**config.mk**
```make
export PLATFORM = ihp-sg13g2
export DESIGN_NAME = snitch_icache_perf_cnt
export DESIGN_NICKNAME = d
export VERILOG_FILES = /design/src/rtl/snitch_icache_pkg.sv /design/src/rtl/snitch_icache_event_counter.sv /design/src/rtl/snitch_icache_perf_cnt.sv
export SDC_FILE = /design/constraint.sdc
export NUM_CORES = 1
export LEC_CHECK = 0
export BUFFER_PORTS_ARGS = -buffer_cell sg13g2_buf_2
export CORE_MARGIN = 20
export CORE_UTILIZATION = 36
export DETAILED_ROUTE_END_ITERATION = 8
export SLEW_MARGIN = 30
export SYNTH_ARGS = -nofsm -noshare
export SYNTH_HDL_FRONTEND = slang
export SYNTH_HIERARCHICAL = 1
export SYNTH_SLANG_ARGS = --single-unit
```
**constraint.sdc**
```tcl
create_clock -name clk_i -period 1.4 [get_ports clk_i]
set_input_delay 0.14 -clock clk_i [delete_from_list [all_inputs] [get_ports clk_i]]
set_output_delay 0.14 -clock clk_i [all_outputs]
set_load 0.005 [all_outputs]
```
**src/rtl/snitch_icache_pkg.sv**
```systemverilog
// Shared types for the instruction-cache performance counters.
package snitch_icache_pkg;

  localparam int unsigned NR_EVENTS = 5;

  typedef enum logic [2:0] {
    EV_MISS       = 3'd0,
    EV_HIT        = 3'd1,
    EV_PREFETCH   = 3'd2,
    EV_DOUBLE_HIT = 3'd3,
    EV_STALL      = 3'd4
  } icache_event_e;

  typedef struct packed {
    logic l0_miss;
    logic l0_hit;
    logic l0_prefetch;
    logic l0_double_hit;
    logic l0_stall;
  } icache_events_t;

  function automatic logic event_bit(
    icache_events_t ev,
    icache_event_e  e
  );
    case (e)
      EV_MISS:       event_bit = ev.l0_miss;
      EV_HIT:        event_bit = ev.l0_hit;
      EV_PREFETCH:   event_bit = ev.l0_prefetch;
      EV_DOUBLE_HIT: event_bit = ev.l0_double_hit;
      EV_STALL:      event_bit = ev.l0_stall;
      default:       event_bit = 1'b0;
    endcase
  endfunction

endpackage

```
**src/rtl/snitch_icache_event_counter.sv**
```systemverilog
// One event counter with sticky overflow flag and snapshot copy.
// Saturating mode is selected with SNITCH_ICACHE_PERF_SATURATE_EN.
module snitch_icache_event_counter #(
  parameter int unsigned CNT_WIDTH = 32,
  parameter int unsigned INC_WIDTH = 2
) (
  input  logic                 clk,
  input  logic                 rst_n,
  input  logic                 en,
  input  logic                 clear,
  input  logic                 snap,
  input  logic [INC_WIDTH-1:0] inc,
  output logic [CNT_WIDTH-1:0] snap_cnt,
  output logic                 snap_ovf
);

  logic [CNT_WIDTH-1:0] cnt;
  logic                 ovf;
  logic [CNT_WIDTH:0]   sum;
  logic                 carry;

  assign sum   = {1'b0, cnt} + (CNT_WIDTH+1)'(inc);
  assign carry = sum[CNT_WIDTH];

  always_ff @(posedge clk or negedge rst_n) begin
    if (!rst_n) begin
      cnt <= '0;
      ovf <= 1'b0;
    end else if (clear) begin
      cnt <= '0;
      ovf <= 1'b0;
    end else if (en) begin
`ifdef SNITCH_ICACHE_PERF_SATURATE_EN
      cnt <= carry ? '1 : sum[CNT_WIDTH-1:0];
`else
      cnt <= sum[CNT_WIDTH-1:0];
`endif
      ovf <= ovf | carry;
    end
  end

  // Snapshot takes the pre-update value, so a concurrent clear is not seen.
  always_ff @(posedge clk or negedge rst_n) begin
    if (!rst_n) begin
      snap_cnt <= '0;
      snap_ovf <= 1'b0;
    end else if (snap) begin
      snap_cnt <= cnt;
      snap_ovf <= ovf;
    end
  end

endmodule

```
**src/rtl/snitch_icache_perf_cnt.sv**
```systemverilog
// Instruction-cache event counter bank with snapshot read port.
// Saturating counters when SNITCH_ICACHE_PERF_SATURATE_EN is defined.
module snitch_icache_perf_cnt
  import snitch_icache_pkg::*;
#(
  parameter int unsigned NR_FETCH_PORTS = 2,
  parameter int unsigned CNT_WIDTH      = 32
) (
  input  logic                                  clk_i,
  input  logic                                  rst_ni,
  input  icache_events_t [NR_FETCH_PORTS-1:0]   events_i,
  input  logic                                  cnt_en_i,
  input  logic                                  clear_i,
  input  logic                                  snap_i,
  input  logic                                  rd_req_i,
  input  logic [2:0]                            rd_addr_i,
  output logic                                  rd_gnt_o,
  output logic                                  rd_rvalid_o,
  input  logic                                  rd_rready_i,
  output logic [CNT_WIDTH-1:0]                  rd_data_o,
  output logic                                  rd_ovf_o,
  output logic                                  rd_err_o
);

  localparam int unsigned INC_W = $clog2(NR_FETCH_PORTS + 1);

  logic [NR_EVENTS-1:0][INC_W-1:0]     inc;
  logic [NR_EVENTS-1:0][CNT_WIDTH-1:0] snap_cnt;
  logic [NR_EVENTS-1:0]                snap_ovf;
  logic                                addr_ok;

  always_comb begin
    inc = '0;
    for (int e = 0; e < NR_EVENTS; e++) begin
      for (int p = 0; p < NR_FETCH_PORTS; p++) begin
        inc[e] = inc[e] + INC_W'(
          event_bit(events_i[p], icache_event_e'(3'(e))));
      end
    end
  end

  for (genvar e = 0; e < NR_EVENTS; e++) begin : g_cnt
    snitch_icache_event_counter #(
      .CNT_WIDTH (CNT_WIDTH),
      .INC_WIDTH (INC_W)
    ) i_cnt (
      .clk      (clk_i),
      .rst_n    (rst_ni),
      .en       (cnt_en_i),
      .clear    (clear_i),
      .snap     (snap_i),
      .inc      (inc[e]),
      .snap_cnt (snap_cnt[e]),
      .snap_ovf (snap_ovf[e])
    );
  end

  assign addr_ok  = rd_addr_i < 3'(NR_EVENTS);
  assign rd_gnt_o = rd_req_i & (~rd_rvalid_o | rd_rready_i);

  always_ff @(posedge clk_i or negedge rst_ni) begin
    if (!rst_ni) begin
      rd_rvalid_o <= 1'b0;
      rd_data_o   <= '0;
      rd_ovf_o    <= 1'b0;
      rd_err_o    <= 1'b0;
    end else if (rd_gnt_o) begin
      rd_rvalid_o <= 1'b1;
      rd_data_o   <= addr_ok ? snap_cnt[rd_addr_i] : '0;
      rd_ovf_o    <= addr_ok ? snap_ovf[rd_addr_i] : 1'b0;
      rd_err_o    <= ~addr_ok;
    end else if (rd_rready_i) begin
      rd_rvalid_o <= 1'b0;
    end
  end

endmodule

```
**ihp-sg13g2_excerpts/config.mk**
```make
# From ihp-sg13g2/config.mk (excerpt)
# The design's config.mk overrides what is set with ?=.
export DONT_USE_CELLS += \
sg13g2_lgcp_1 \
sg13g2_sighold \
sg13g2_slgcp_1 \
sg13g2_dfrbp_2
export IO_PLACER_V ?= Metal2
export IO_PLACER_H ?= Metal3
export CORE_MARGIN ?= 17.5
export PLACE_DENSITY ?= 0.65
export MIN_ROUTING_LAYER    ?= Metal2
export MAX_ROUTING_LAYER    ?= Metal5
```
**ihp-sg13g2_excerpts/tech.lef**
```lef
# From ihp-sg13g2/lef/sg13g2_tech.lef (excerpt)
LAYER Metal1
  TYPE ROUTING ;
  DIRECTION HORIZONTAL ;
  PITCH 0.42 ;
  WIDTH 0.16 ;
END Metal1
LAYER Metal2
  TYPE ROUTING ;
  DIRECTION VERTICAL ;
  PITCH 0.48 ;
  WIDTH 0.20 ;
END Metal2
LAYER Metal3
  TYPE ROUTING ;
  DIRECTION HORIZONTAL ;
  PITCH 0.42 ;
  WIDTH 0.20 ;
END Metal3
LAYER Metal4
  TYPE ROUTING ;
  DIRECTION VERTICAL ;
  PITCH 0.48 ;
  WIDTH 0.20 ;
END Metal4
LAYER Metal5
  TYPE ROUTING ;
  DIRECTION HORIZONTAL ;
  PITCH 0.42 ;
  WIDTH 0.20 ;
END Metal5
# From ihp-sg13g2/lef/sg13g2_stdcell.lef (excerpt)
SITE CoreSite
  CLASS CORE ;
  SIZE 0.48 BY 3.78 ;
END CoreSite
```
**ihp-sg13g2_excerpts/setRC.tcl**
```tcl
# From ihp-sg13g2/setRC.tcl (excerpt)
# Resistance in kohm and capacitance in pF, per um of wire. Final timing uses extracted values instead.
set_layer_rc -layer Metal2 -resistance 2.53519E-03 -capacitance 1.69121E-04
set_layer_rc -layer Metal3 -resistance 1.54329E-03 -capacitance 1.82832E-04
set_layer_rc -layer Metal4 -resistance 6.31424E-04 -capacitance 1.66454E-04
set_layer_rc -layer Metal5 -resistance 6.84051E-04 -capacitance 8.57431E-05
set_wire_rc -signal -resistance 2.07259E-03 -capacitance 1.73072E-04
set_wire_rc -clock -resistance 2.48603E-03 -capacitance 1.44812E-04
```
**ihp-sg13g2_excerpts/cells.lib**
```liberty
/* Parts of the Liberty data used for synthesis and timing (excerpt, values as in the source).
   Cells: for some kinds of gate, the type with the most instances after synthesis of the first run.
   It also covers part of the worst setup path after synthesis of the first run. Delay tables are
   given for some arcs of that path, cut to the rows and columns near its slews and loads. Where
   several tables fit an arc's edges, the slowest sets its delay; tables that set no delay on this
   path are left out. Everything else is left out. */
/* ihp-sg13g2/lib/sg13g2_stdcell_typ_1p20V_25C.lib */
library (sg13g2_stdcell_typ_1p20V_25C) {
  delay_model : table_lookup;
  capacitive_load_unit (1,pf);
  leakage_power_unit : "1pW";
  time_unit : "1ns";
  voltage_unit : "1V";
  nom_temperature : 25;
  nom_voltage : 1.2;
  operating_conditions (sg13g2_stdcell_typ_1p20V_25C) {
    process : 1;
    temperature : 25;
    voltage : 1.2;
  }
  lu_table_template (TIMING_DELAY_7x7ds1) {
    variable_1 : input_net_transition;
    variable_2 : total_output_net_capacitance;
  }
  cell (sg13g2_a21oi_1) {
    area : 9.072;
    pin (Y) {
      direction : "output";
      function : "!((A1*A2)+B1)";
      timing () {
        related_pin : "A1";
        timing_sense : negative_unate;
        timing_type : combinational;
        cell_fall (TIMING_DELAY_7x7ds1) {
          index_1 ("0.0966, 0.174");
          index_2 ("0.001, 0.0234, 0.039");
          values ( \
            "0.0686326, 0.176287, 0.240891", \
            "0.0868663, 0.213236, 0.281434" \
          );
        }
      }
    }
    pin (A1) {
      direction : "input";
      capacitance : 0.00301392;
    }
    pin (A2) {
      direction : "input";
      capacitance : 0.00304949;
    }
    pin (B1) {
      direction : "input";
      capacitance : 0.00287829;
    }
  }
  cell (sg13g2_buf_1) {
    area : 7.2576;
    pin (X) {
      direction : "output";
      function : "A";
      timing () {
        related_pin : "A";
        timing_sense : positive_unate;
        timing_type : combinational;
        cell_rise (TIMING_DELAY_7x7ds1) {
          index_1 ("0.0186, 0.0966");
          index_2 ("0.0234, 0.039");
          values ( \
            "0.115315, 0.158891", \
            "0.149228, 0.192875" \
          );
        }
      }
    }
    pin (A) {
      direction : "input";
      capacitance : 0.00226339;
    }
  }
  cell (sg13g2_dfrbpq_1) {
    area : 48.9888;
    cell_leakage_power : 510.516;
    pin (Q) {
      direction : "output";
      function : "IQ";
    }
    pin (CLK) {
      direction : "input";
      capacitance : 0.00276968;
    }
    pin (D) {
      direction : "input";
      capacitance : 0.00141962;
    }
    pin (RESET_B) {
      direction : "input";
      capacitance : 0.00508666;
    }
    ff (IQ,IQN) {
      clear : "RESET_B'";
      clocked_on : "CLK";
      next_state : "D";
    }
  }
  cell (sg13g2_mux2_1) {
    area : 18.144;
    cell_leakage_power : 246.339;
    pin (X) {
      direction : "output";
      function : "(!S*A0)+(S*A1)";
      timing () {
        related_pin : "S";
        timing_sense : negative_unate;
        timing_type : combinational;
        when : "(A0 * !A1)";
        cell_fall (TIMING_DELAY_7x7ds1) {
          index_1 ("0.0186, 0.0966");
          index_2 ("0.001, 0.0234, 0.039");
          values ( \
            "0.138607, 0.204684, 0.240811", \
            "0.171992, 0.237997, 0.274246" \
          );
        }
      }
    }
    pin (A0) {
      direction : "input";
      capacitance : 0.00278055;
    }
    pin (A1) {
      direction : "input";
      capacitance : 0.00288461;
    }
    pin (S) {
      direction : "input";
      capacitance : 0.00505031;
    }
  }
  cell (sg13g2_nand2_1) {
    area : 7.2576;
    cell_leakage_power : 81.2456;
    pin (Y) {
      direction : "output";
      function : "!(A*B)";
    }
    pin (A) {
      direction : "input";
      capacitance : 0.00288593;
    }
    pin (B) {
      direction : "input";
      capacitance : 0.00297812;
    }
  }
  cell (sg13g2_nand4_1) {
    area : 10.8864;
    pin (Y) {
      direction : "output";
      function : "!(A*B*C*D)";
      timing () {
        related_pin : "B";
        timing_sense : negative_unate;
        timing_type : combinational;
        cell_fall (TIMING_DELAY_7x7ds1) {
          index_1 ("0.0186, 0.0966, 0.174");
          index_2 ("0.001, 0.0234");
          values ( \
            "0.0712232, 0.249198", \
            "0.0971045, 0.281225", \
            "0.115536, 0.311595" \
          );
        }
      }
    }
    pin (A) {
      direction : "input";
      capacitance : 0.00287103;
    }
    pin (B) {
      direction : "input";
      capacitance : 0.00301034;
    }
    pin (C) {
      direction : "input";
      capacitance : 0.00302907;
    }
    pin (D) {
      direction : "input";
      capacitance : 0.00299934;
    }
  }
  cell (sg13g2_nor2_1) {
    area : 7.2576;
    cell_leakage_power : 82.9235;
    pin (Y) {
      direction : "output";
      function : "!(A+B)";
      timing () {
        related_pin : "A";
        timing_sense : negative_unate;
        timing_type : combinational;
        cell_rise (TIMING_DELAY_7x7ds1) {
          index_1 ("0.0966, 0.174, 0.3294");
          index_2 ("0.001, 0.0234");
          values ( \
            "0.0656106, 0.20404", \
            "0.078468, 0.231196", \
            "0.0942048, 0.278964" \
          );
        }
      }
    }
    pin (A) {
      direction : "input";
      capacitance : 0.00304068;
    }
    pin (B) {
      direction : "input";
      capacitance : 0.00291906;
    }
  }
  cell (sg13g2_o21ai_1) {
    area : 9.072;
    pin (Y) {
      direction : "output";
      function : "!((A1+A2)*B1)";
      timing () {
        related_pin : "A2";
        timing_sense : negative_unate;
        timing_type : combinational;
        cell_rise (TIMING_DELAY_7x7ds1) {
          index_1 ("0.0186, 0.0966");
          index_2 ("0.001, 0.0234");
          values ( \
            "0.0584838, 0.216364", \
            "0.0878974, 0.251992" \
          );
        }
      }
    }
    pin (A1) {
      direction : "input";
      capacitance : 0.00337155;
    }
    pin (A2) {
      direction : "input";
      capacitance : 0.0033406;
    }
    pin (B1) {
      direction : "input";
      capacitance : 0.00320963;
    }
  }
  cell (sg13g2_xor2_1) {
    area : 14.5152;
    cell_leakage_power : 184.817;
    pin (X) {
      direction : "output";
      function : "(A^B)";
      timing () {
        related_pin : "B";
        timing_sense : positive_unate;
        timing_type : combinational;
        when : "!A";
        cell_rise (TIMING_DELAY_7x7ds1) {
          index_1 ("0.0186, 0.0966");
          index_2 ("0.001, 0.0234");
          values ( \
            "0.0748588, 0.203347", \
            "0.106176, 0.236836" \
          );
        }
      }
    }
    pin (A) {
      direction : "input";
      capacitance : 0.00574527;
    }
    pin (B) {
      direction : "input";
      capacitance : 0.00513561;
    }
  }
}
```
The excerpt's cells in the synthesized netlist of the first run

Instances and area:

| cell type        | number | area (µm²) |
|---|---|---|
| dfrbpq_1         | 365    | 17880.9 |
| mux2_1           | 170    | 3084.5 |
| nor2_1           | 120    | 870.9 |
| xor2_1           | 105    | 1524.1 |
| nand2_1          | 95     | 689.5 |
| nand4_1          | 75     | 816.5 |
| o21ai_1          | 56     | 508.0 |
| buf_1            | 55     | 399.2 |
| a21oi_1          | 50     | 453.6 |
| other types (24) | 392    | 5363.9 |
| all cells        | 1483   | 31591.1 |

Worst setup path after synthesis of the first run, arc by arc

Ideal clock, no wire load.

Kind: input -> register
Arrival at the input port: 0.1400 ns

Arcs:

| cell type | arc   | transitions | input slew (ns) | output load (pF) | arc delay (ns) | arrival at the output (ns) |
|---|---|---|---|---|---|---|
| xor2_1    | B->X  | rise->rise  | 0.0000          | 0.0120           | 0.1300         | 0.2700 |
| a21oi_1   | A1->Y | rise->fall  | 0.1259          | 0.0032           | 0.0866         | 0.3565 |
| o21ai_1   | A2->Y | fall->rise  | 0.0576          | 0.0052           | 0.1034         | 0.4600 |
| buf_1     | A->X  | rise->rise  | 0.0925          | 0.0302           | 0.1665         | 0.6265 |
| nand4_1   | B->Y  | rise->fall  | 0.1314          | 0.0082           | 0.1662         | 0.7928 |
| nor2_1    | A->Y  | fall->rise  | 0.1356          | 0.0078           | 0.1164         | 0.9091 |
| mux2_1    | S->X  | rise->fall  | 0.0932          | 0.0014           | 0.1718         | 1.0810 |

Arrival: 1.0810 ns
Data required time: 1.2783 ns
Setup slack: 0.1974 ns

==> impl_metrics.py, run 1 <==
metrics = {
    "critical_path": {
        "crit_top_cell": "buf_4",
        "required_ns": 1.53,
        "worst-path-buf-inv": 3,
        "cpMaxStageDelayCell": "and4_2",
        "critPathMaxStageDelay_ns": 0.22,
        "critPathArrivalTime_ns": 1.48,
        "cp_top_family": "simple AND/OR/NAND/NOR gates",
        "crit_chain": "and4_1 > and4_2 > buf_8 > nand3_1 > buf_4 > buf_4 > or3_1 > a21oi_1",
        "path_class": "register to register",
        "path_depth": 8,
        "cp-end-kind": "register",
        "start_kind": "register",
        "r2r_cells": 8,
        "worst-path-max-fanout": 7,
    },
    "drt": {
        "highest_layer": "Metal5",
        "via_count": 12200,
        "post_drt_wl_per_cell_microns": 31.8,
        "route.metal3.wl_microns": 26000,
        "first_pass_iters": 4,
        "drt-initial-drc-count": 669,
        "wl_microns": 58300,
        "vias_per_cell": 6.64,
        "metal4_length_microns": 1570,
        "ant_nets": 0,
        "wirelength_metal2_microns": 30800,
        "drc": 0,
    },
    "final_layout": {
        "fillCellCount": 4963,
        "syn_to_final_growth_pct": 15.9,
        "final_area_sq_mm": 0.0366,
        "fin_nets": 1853,
        "insertedDiodeCount": 0,
        "drive_gt1_share_pct": 14.4,
        "post-route-util_pct": 42.6,
    },
    "yosys": {
        "synth_ff_type": "dfrbpq_1",
        "ys_warn_count": 8,
        "syn_area_sq_mm": 0.0316,
        "avgSynthCellArea_sq_um": 21.3,
        "ys_seq_elements": 365,
        "seq_area_frac_synth_pct": 56.6,
        "synth_nets": 1503,
        "syn_inst": 1483,
        "ys_types": 33,
    },
    "power_and_ir_drop": {
        "power_w": 0.0242,
        "p_leak_nw": 3330,
        "ir_worst_vdd_uv": 8820,
        "power_density_mw_per_mm2": 661,
    },
    "grt": {
        "grt_pass1_vias": 12600,
        "antenna_found_initial": 0,
        "grt_start_max_net_pins": 9,
        "grt_usage_pct": 6.71,
        "grt_pass1_wl_microns": 90500,
        "gr-total-overflow": 0,
    },
    "cts": {
        "cts_tree": "done",
        "htree_levels": 3,
        "insertion_delay_ns": 0.28,
        "path_clk_slew_ns": 0.02,
        "cts_root_buffer": "buf_16",
        "clock-sinks": 365,
        "cts_buffers": 55,
        "cts.path.max_buffers": 3,
    },
    "floorplanning": {
        "fp.dieH_microns": 336,
        "core-area_sq_mm": 0.0861,
        "io_pins": 56,
        "initial_utilization_pct": 36.7,
        "fp.dieArea_sq_mm": 0.113,
        "taps": 0,
        "std_cell_rows": 77,
        "dieWidth_microns": 336,
    },
    "timing": {
        "maxSlewHeadroom_pct": 89.8,
        "hold_viol_final": 0,
        "tns_ns": 0,
        "rsz0062_at_grt": "true",
        "drv_slew": 0,
        "drv_fanout": 0,
        "setup_viol": 0,
        "tightestPinTransition_ns": 0.256,
        "period_share_pct": 95.9,
        "period_needed_ns": 1.34,
        "hold_ws_ns": 0.0595,
        "max_freq_mhz": 745,
        "fin_worst_skew_ns": 0.00786,
    },
    "outcome": {
        "status": "finished, final reports clean",
    },
    "place": {
        "place_hpwl_microns": 45500,
        "placed_area_sq_mm": 0.0339,
        "place_congestion": 0.459,
        "io_buffers": 55,
    },
    "job": {
        "drv_cap": 0,
    },
    "hold_path": {
        "whs_path_depth": 3,
        "hold_path_class": "input pin to register",
    },
}
-- Yosys cell counts (6+ instances only) --
| master | number | area, sq um |
|---|---|---|
| a22oi_1 | 33 | 358 |
| and2_1 | 30 | 272 |
| nand2_1 | 95 | 689 |
| inv_1 | 18 | 98.0 |
| nor4_1 | 10 | 109 |
| nor2b_1 | 16 | 145 |
| nand3_1 | 65 | 590 |
| o21ai_1 | 56 | 508 |
| dfrbpq_1 | 365 | 17900 |
| buf_1 | 55 | 399 |
| xor2_1 | 105 | 1520 |
| nand2_2 | 30 | 327 |
| buf_2 | 18 | 163 |
| and3_1 | 10 | 127 |
| nand2b_1 | 6 | 54.4 |
| and4_1 | 20 | 290 |
| nand4_1 | 75 | 816 |
| buf_8 | 20 | 472 |
| mux2_1 | 170 | 3080 |
| nor2_1 | 120 | 871 |
| mux4_1 | 33 | 1260 |
| a21oi_1 | 50 | 454 |
| or3_1 | 45 | 572 |
-- final timing paths --
| path | startpoint | slack, ns | to |
|---|---|---|---|
| setup / recovery | g_cnt[1].i_cnt/cnt[7] | 0.06 | g_cnt[1].i_cnt/cnt[26] |
| min in group asynchronous | rst_ni | 0.31 | g_cnt[4].i_cnt/cnt[23] |
| setup reg to reg | g_cnt[1].i_cnt/cnt[7] | 0.06 | g_cnt[1].i_cnt/cnt[26] |
| max in group asynchronous | rst_ni | 0.75 | g_cnt[0].i_cnt/cnt[16] |
| hold / removal | rd_addr_i[2] | 0.06 | rd_err_o |
| hold reg to reg | g_cnt[4].i_cnt/snap_cnt[0] | 0.28 | rd_data_o[0] |
-- tightest hold or removal path, stage by stage --
cell and delay [ns]:
buf_2 0.07, nand2_1 0.03, o21ai_1 0.05
-- stage by stage --
stage	setup slack, ns	cells
after floorplan	0.197	1483
after global placement	-0.0924	1772
after detailed placement	-0.185	1773
after CTS	0.00652	1831
after global routing	-0.00874	1834
final	0.0577	1834
-- layout by cell type, fill, tap and decap left out, types with 56 or more instances in the layout --
| cell | instances |
|---|---|
| nand2_1 | 95 |
| buf_1 | 242 |
| nand3_1 | 65 |
| xor2_1 | 105 |
| o21ai_1 | 56 |
| nand4_1 | 75 |
| nor2_1 | 118 |
| buf_2 | 108 |
| buf_16 | 57 |
| mux2_1 | 170 |
| dfrbpq_1 | 362 |
-- what timing repair did --
item,4_1_cts,5_1_grt
pin swaps,1,10
gates resized for setup,4,12
hold buffers,0,0
endpoints found under the hold margin,0,0
setup buffers,0,4
setup endpoints to repair,4,37
-- flip-flops by register name (all words and copies together), names as in the netlist --
register,cells
rd_rvalid_o,1
g_cnt.i_cnt/ovf,5
g_cnt.i_cnt/cnt,160
rd_data_o,32
rd_err_o,1
g_cnt.i_cnt/snap_ovf,5
rd_ovf_o,1
g_cnt.i_cnt/snap_cnt,160
-- power breakdown --
group	switching, W	total, W	internal (W)
Sequential	0.0000554	0.0143	0.0143
Clock	0.00300	0.00897	0.00597
Combinational	0.000488	0.000928	0.000440
-- cell families (layout without fill, tap and decap cells) --
family                    after synthesis  count (layout)  share of synthesized area (%)
DFF                                   365             365                           56.6
AOI/OAI and AO/OA                     149             149                           4.61
buffers and inverters                 116             467                           3.81
xor gates and xnor gates              110             110                           5.05
and+or+nand+nor                       540             540                           16.2
muxes                                 203             203                           13.7
-- metal layers --
| layer | track usage [%] | up-vias |
|---|---|---|
| Metal2 | 16.7 | 5583 |
| Metal5 | 0 | - |
| Metal1 | - | 6315 |
| Metal3 | 10.7 | 275 |
| Metal4 | 0.0715 | 2 |
-- final cells by class --
type / count / area (sq um) / area share [%]
flip-flops and latches: 365 / 17900 / 48.8
multi-input cells: 1002 / 12500 / 34.2
repair buffers: 391 / 3490 / 9.54
clock buffers: 58 / 2610 / 7.12
inverters: 18 / 98.0 / 0.268
(Power assumes the default switching activity.)
==> run 2, diff against run 1 <==
--- a/config.mk
+++ b/config.mk
@@ -8,7 +8,9 @@
 export BUFFER_PORTS_ARGS = -buffer_cell sg13g2_buf_2
 export CORE_MARGIN = 20
 export CORE_UTILIZATION = 36
+export CTS_BUF_LIST = sg13g2_buf_4 sg13g2_buf_8 sg13g2_buf_16
 export DETAILED_ROUTE_END_ITERATION = 8
+export PLACE_DENSITY_LB_ADDON = 0.1
 export SLEW_MARGIN = 30
 export SYNTH_ARGS = -nofsm -noshare
 export SYNTH_HDL_FRONTEND = slang
==> run 2 against run 1 <==
Effect of this change: clock-buffer cell count stayed put; sequential power hardly changed; non-clock buffer count is 24 higher; wire length is 4.2% higher; via count is 2.3% lower.
==> impl_metrics.py, run 2 (synthesized netlist as in run 1, its figures left out) <==
metrics = {
    "outcome": {
        "status": "finished, final reports clean",
    },
    "place": {
        "io_buffers": 55,
        "place_hpwl_microns": 47400,
        "dp_cells": 1800,
        "placed_area_sq_mm": 0.0342,
        "place_congestion": 0.462,
    },
    "grt": {
        "gr-total-overflow": 0,
        "grt.metal4_usage_pct": 0,
        "antenna_found_initial": 0,
        "grt_start_max_net_pins": 9,
        "grt_usage_pct": 6.98,
        "grt_pass1_wl_microns": 91700,
        "grt_pass1_vias": 12600,
        "busiest_layer": "Metal2",
        "grt_use_metal3_pct": 12.3,
        "grtUsagemetal2_pct": 16.0,
    },
    "critical_path": {
        "r2r_slack_ns": 0.09,
        "critPathMaxStageDelay_ns": 0.25,
        "rr_endpoint": "g_cnt[3].i_cnt/cnt[17]",
        "path_class": "register to register",
        "cp-end-kind": "register",
        "start_kind": "register",
        "crit_end": "g_cnt[3].i_cnt/cnt[17]",
        "crit_chain": "and4_1 > and4_2 > nand4_1 > buf_2 > buf_1 > or4_1 > o21ai_1",
        "cpMaxStageDelayCell": "and4_2",
        "worst-path-max-fanout": 3,
        "r2r_start": "g_cnt[3].i_cnt/cnt[6]",
        "crit_path_start": "g_cnt[3].i_cnt/cnt[6]",
        "required_ns": 1.55,
        "r2r_cells": 7,
        "critPathArrivalTime_ns": 1.46,
    },
    "floorplanning": {
        "taps": 0,
        "std_cell_rows": 77,
        "io_pins": 56,
        "core-area_sq_mm": 0.0861,
        "initial_utilization_pct": 36.7,
        "dieWidth_microns": 336,
        "fp.dieH_microns": 336,
        "fp.dieArea_sq_mm": 0.113,
    },
    "drt": {
        "wl_microns": 60800,
        "drc": 0,
        "drt-initial-drc-count": 506,
        "ant_nets": 0,
        "wirelength_metal2_microns": 30600,
        "vias_per_cell": 6.41,
        "via_count": 11900,
        "metal4_length_microns": 651,
        "post_drt_wl_per_cell_microns": 32.7,
        "first_pass_iters": 4,
        "route.metal3.wl_microns": 29500,
    },
    "timing": {
        "setup_viol": 0,
        "max_freq_mhz": 762,
        "maxSlewHeadroom_pct": 88.1,
        "period_needed_ns": 1.31,
        "period_share_pct": 93.7,
        "tightestPinTransition_ns": 0.297,
        "rsz0062_at_grt": "false",
        "drv_slew": 0,
        "hold_viol_final": 0,
        "fin_worst_skew_ns": 0.00813,
        "drv_fanout": 0,
    },
    "final_layout": {
        "top_regs": "g_cnt.i_cnt/cnt x160, g_cnt.i_cnt/snap_cnt x160, rd_data_o x32",
        "insertedDiodeCount": 0,
        "stdcell_count": 1858,
        "final_common_cell": "dfrbpq_1",
        "fin_nets": 1877,
        "final_area_sq_mm": 0.0368,
        "syn_to_final_growth_pct": 16.5,
        "layout_common_cells": "dfrbpq_1, buf_1, mux2_1, buf_2, nor2_1",
        "drive_gt1_share_pct": 15.0,
    },
    "cts": {
        "cts.path.max_buffers": 3,
        "insertion_delay_ns": 0.28,
        "cts_buffers": 55,
        "path_clk_slew_ns": 0.03,
        "cts_root_buffer": "buf_16",
        "cts_tree": "done",
        "cts_hold_buf": 0,
        "htree_levels": 3,
        "clock-sinks": 365,
    },
    "job": {
        "drv_cap": 0,
    },
    "power_and_ir_drop": {
        "p_leak_nw": 3310,
        "ir_worst_vdd_uv": 13000,
        "power_density_mw_per_mm2": 662,
    },
    "hold_path": {
        "hold_path_class": "input pin to register",
    },
}
==> run 2: cell count changes in the layout (fill, tap and decap cells not counted), moves of 2 or more <==
| cell | change |
|---|---|
| nor2_2 | -2 |
| buf_8 | -4 |
| and4_2 | -3 |
| buf_1 | +5 |
| and4_1 | +3 |
| buf_4 | +10 |
| nor2_1 | +2 |
| buf_2 | +13 |
==> run 2: area by class of cell <==
type,count,area (sq um)
Inverter,18,98.0
Multi-Input combinational cell,1002,12500
Clock buffer,58,2610
Sequential cell,365,17900
Timing Repair Buffer,415,3700
Fill cell,5014,49200
==> run 2: how the worst min path moves through the flow <==
stage,start,end,depth (start not counted)
2_1_floorplan,rst_ni,g_cnt[0].i_cnt/cnt[0],0
6_report,rd_addr_i[2],rd_err_o,3
3_5_place_dp,g_cnt[4].i_cnt/snap_cnt[20],rd_data_o[20],2
3_3_place_gp,g_cnt[4].i_cnt/snap_cnt[8],rd_data_o[8],2
4_1_cts,rd_addr_i[2],rd_err_o,3
5_1_grt,rd_addr_i[2],rd_err_o,3
==> run 2: per-stage QoR <==
step / util (%) / TNS [ns] / worst slack (ns) / power [W] / hold slack (ns)
3_3_place_gp: 39.7 / -1.33 / -0.0972 / 0.0154 / 0.273
6_report: 42.8 / 0 / 0.0877 / 0.0244 / 0.0555
2_1_floorplan: - / 0 / 0.197 / 0.0149 / 0.237
4_1_cts: 42.7 / 0 / 0.00693 / 0.0245 / 0.0136
3_5_place_dp: 39.7 / -2.25 / -0.174 / 0.0154 / 0.275
5_1_grt: 42.8 / 0 / 0.00242 / 0.0249 / 0.0224
==> run 2: routing by layer <==
metal / vias up / share of wire, %
Metal5: - / 0
Metal4: 0 / 1.1
Metal3: 100 / 49
Metal2: 5435 / 50
Metal1: 6366 / -
==> run 2: worst max-delay path: cells and delay by family, from the launching register on <==
family / cells / cell delay [ns]
AO/OA/AOI/OAI: 1 / 0.04
AND/OR/NAND/NOR: 4 / 0.77
flip-flops: 1 / 0.18
buffers and inverters: 2 / 0.20
==> run 2: where the power goes <==
group	total (W)	switching, W	internal (W)
Clock	0.00910	0.00313	0.00597
Sequential	0.0143	0.0000537	0.0143
Combinational	0.000954	0.000505	0.000449
Total	0.0244	0.00369	0.0207
==> run 2: timing repair <==
action,CTS,global route
pin swaps,2,3
gates resized for setup,2,10
setup buffers,1,0
setup endpoints to repair,6,23
==> run 3, diff against run 2 <==
--- a/config.mk
+++ b/config.mk
@@ -11,6 +11,7 @@
 export CTS_BUF_LIST = sg13g2_buf_4 sg13g2_buf_8 sg13g2_buf_16
 export DETAILED_ROUTE_END_ITERATION = 8
 export PLACE_DENSITY_LB_ADDON = 0.1
+export RECOVER_POWER = 100
 export SLEW_MARGIN = 30
 export SYNTH_ARGS = -nofsm -noshare
 export SYNTH_HDL_FRONTEND = slang
==> run 3 against run 2 <==
Effect of this change: flip-flop and latch count is the same; largest power group unchanged; power shrank 0.23%; non-clock buffer count is the same.
==> impl_metrics.py, run 3 (synthesized netlist as in run 1, its figures left out) <==
metrics = {
    "outcome": {
        "status": "finished, final reports clean",
    },
    "hold_path": {
        "min_to": "rd_err_o",
        "whs_path_depth": 3,
        "hold_path_class": "input pin to register",
        "min_from": "rd_addr_i[2]",
    },
    "job": {
        "drv_cap": 0,
    },
    "final_layout": {
        "top_regs": "g_cnt.i_cnt/cnt x160, g_cnt.i_cnt/snap_cnt x160, rd_data_o x32",
        "drive_gt1_share_pct": 8.50,
        "multi_input_area_sq_mm": 0.0125,
        "ff_latch_area_sq_mm": 0.0179,
        "post-route-util_pct": 42.3,
        "stdcell_count": 1858,
        "fin_nets": 1877,
        "final_common_cell": "dfrbpq_1",
        "layout_common_cells": "dfrbpq_1, buf_1, mux2_1, nor2_1, nand2_1",
        "final_area_sq_mm": 0.0364,
        "syn_to_final_growth_pct": 15.2,
        "fillCellCount": 5075,
        "insertedDiodeCount": 0,
    },
    "critical_path": {
        "rr_endpoint": "g_cnt[3].i_cnt/cnt[17]",
        "r2r_cells": 7,
        "r2r_start": "g_cnt[3].i_cnt/cnt[6]",
        "path_class": "register to register",
        "r2r_slack_ns": 0.08,
        "required_ns": 1.55,
        "cp-end-kind": "register",
        "critPathArrivalTime_ns": 1.47,
        "worst-path-max-fanout": 3,
        "start_kind": "register",
    },
    "power_and_ir_drop": {
        "p_seq_share_pct": 58.8,
        "switching_power_w": 0.00368,
        "pwr-share-comb_pct": 3.7,
        "intPower_w": 0.0206,
        "power_density_mw_per_mm2": 668,
        "ir_worst_vdd_uv": 13000,
        "p_leak_nw": 3320,
        "swShare_pct": 15.1,
        "p_clk_share_pct": 37.4,
    },
    "timing": {
        "rsz0062_at_grt": "false",
        "hold_viol_final": 0,
        "maxSlewHeadroom_pct": 86.4,
        "setup_viol": 0,
        "period_share_pct": 94.1,
        "drv_slew": 0,
        "period_needed_ns": 1.32,
        "tightestPinTransition_ns": 0.342,
        "drv_fanout": 0,
        "fin_worst_skew_ns": 0.00794,
        "max_freq_mhz": 759,
    },
    "cts": {
        "cts.path.max_buffers": 3,
        "clock-sinks": 365,
        "cts_root_buffer": "buf_16",
        "cts_hold_buf": 0,
        "path_clk_slew_ns": 0.03,
        "htree_levels": 3,
        "cts_buffers": 55,
        "cts_tree": "done",
        "insertion_delay_ns": 0.28,
    },
    "floorplanning": {
        "initial_utilization_pct": 36.7,
        "dieWidth_microns": 336,
        "core-area_sq_mm": 0.0861,
        "taps": 0,
        "fp.dieArea_sq_mm": 0.113,
        "fp.dieH_microns": 336,
        "io_pins": 56,
        "std_cell_rows": 77,
    },
    "drt": {
        "wirelength_metal2_microns": 30400,
        "vias_per_cell": 6.43,
        "first_pass_iters": 5,
        "wl_microns": 60800,
        "drc": 0,
        "drt-initial-drc-count": 504,
        "post_drt_wl_per_cell_microns": 32.7,
        "route.metal3.wl_microns": 29500,
        "metal4_length_microns": 767,
        "ant_nets": 0,
        "via_count": 11900,
    },
    "grt": {
        "gr-total-overflow": 0,
        "grt_start_max_net_pins": 9,
        "antenna_found_initial": 0,
        "grt_pass1_wl_microns": 91700,
        "grt_pass1_vias": 12600,
        "grt_usage_pct": 6.98,
    },
    "place": {
        "io_buffers": 55,
        "placed_area_sq_mm": 0.0342,
        "place_hpwl_microns": 47400,
        "dp_cells": 1800,
        "place_congestion": 0.462,
    },
}
==> run 3: cell types whose count changed in the layout (fill, tap and decap cells not counted), moves of 6 or more <==
cell and delta:
buf_1 +103, buf_2 -82, buf_4 -15, buf_8 -6, nand2_1 +15, nand2_2 -15
==> run 3: timing repair <==
action / CTS / global route
setup endpoints to repair: 6 / 23
setup buffers: 1 / 0
gates cloned: 0 / 0
gates resized for setup: 2 / 10
pin swaps: 2 / 3
==> run 3: worst max-delay path by stage <==
| stage | from | to | slack (ns) | cells past startpoint |
|---|---|---|---|---|
| 5_1_grt | g_cnt[4].i_cnt/cnt[6] | g_cnt[4].i_cnt/cnt[17] | 0.002 | 6 |
| 4_1_cts | g_cnt[3].i_cnt/cnt[0] | g_cnt[3].i_cnt/cnt[5] | 0.007 | 9 |
| 3_5_place_dp | events_i[6] | g_cnt[3].i_cnt/cnt[6] | -0.17 | 11 |
| 3_3_place_gp | events_i[1] | g_cnt[3].i_cnt/cnt[5] | -0.1 | 10 |
| 6_report | g_cnt[3].i_cnt/cnt[6] | g_cnt[3].i_cnt/cnt[17] | 0.08 | 7 |
| 2_1_floorplan | events_i[9] | g_cnt[0].i_cnt/cnt[31] | 0.20 | 7 |
==> run 3: area by class of cell <==
cell class | instances | share of cell area, %
Sequential cell | 365 | 49.1
Timing Repair Buffer | 415 | 9.19
Clock buffer | 58 | 7.17
Multi-Input combinational cell | 1002 | 34.2
Inverter | 18 | 0.269
==> run 3: stage by stage <==
step	setup TNS (ns)	hold WS [ns]	worst slack, ns	power, W
4_1_cts	0	0.0136	0.00693	0.0245
2_1_floorplan	0	0.237	0.197	0.0149
6_report	0	0.0550	0.0820	0.0243
3_3_place_gp	-1.33	0.273	-0.0972	0.0154
3_5_place_dp	-2.25	0.275	-0.174	0.0154
5_1_grt	0	0.0224	0.00242	0.0249
==> run 3: power groups by stage <==
stage,clock network (W),registers [W],logic [W]
finish,0.00910,0.0143,0.000906
global route,0.00959,0.0143,0.000993
CTS,0.00922,0.0143,0.000968
detailed placement,0,0.0144,0.000963
global placement,0,0.0144,0.000959
floorplan,0,0.0144,0.000524
==> run 3: layer usage <==
layer   part of all wire (%)  up-vias  track usage (%)
Metal1                     -     6364                -
Metal2                    50     5451             16.0
Metal3                    49      123             12.3
Metal4                   1.3        0                0
Metal5                     0        -                0
==> run 3: worst max-delay path, cell delays in order, from the launching register on <==
cell	delay, ns
dfrbpq_1	0.18
and4_1	0.20
and4_2	0.25
nand4_1	0.16
buf_2	0.12
buf_1	0.08
or4_1	0.16
o21ai_1	0.04
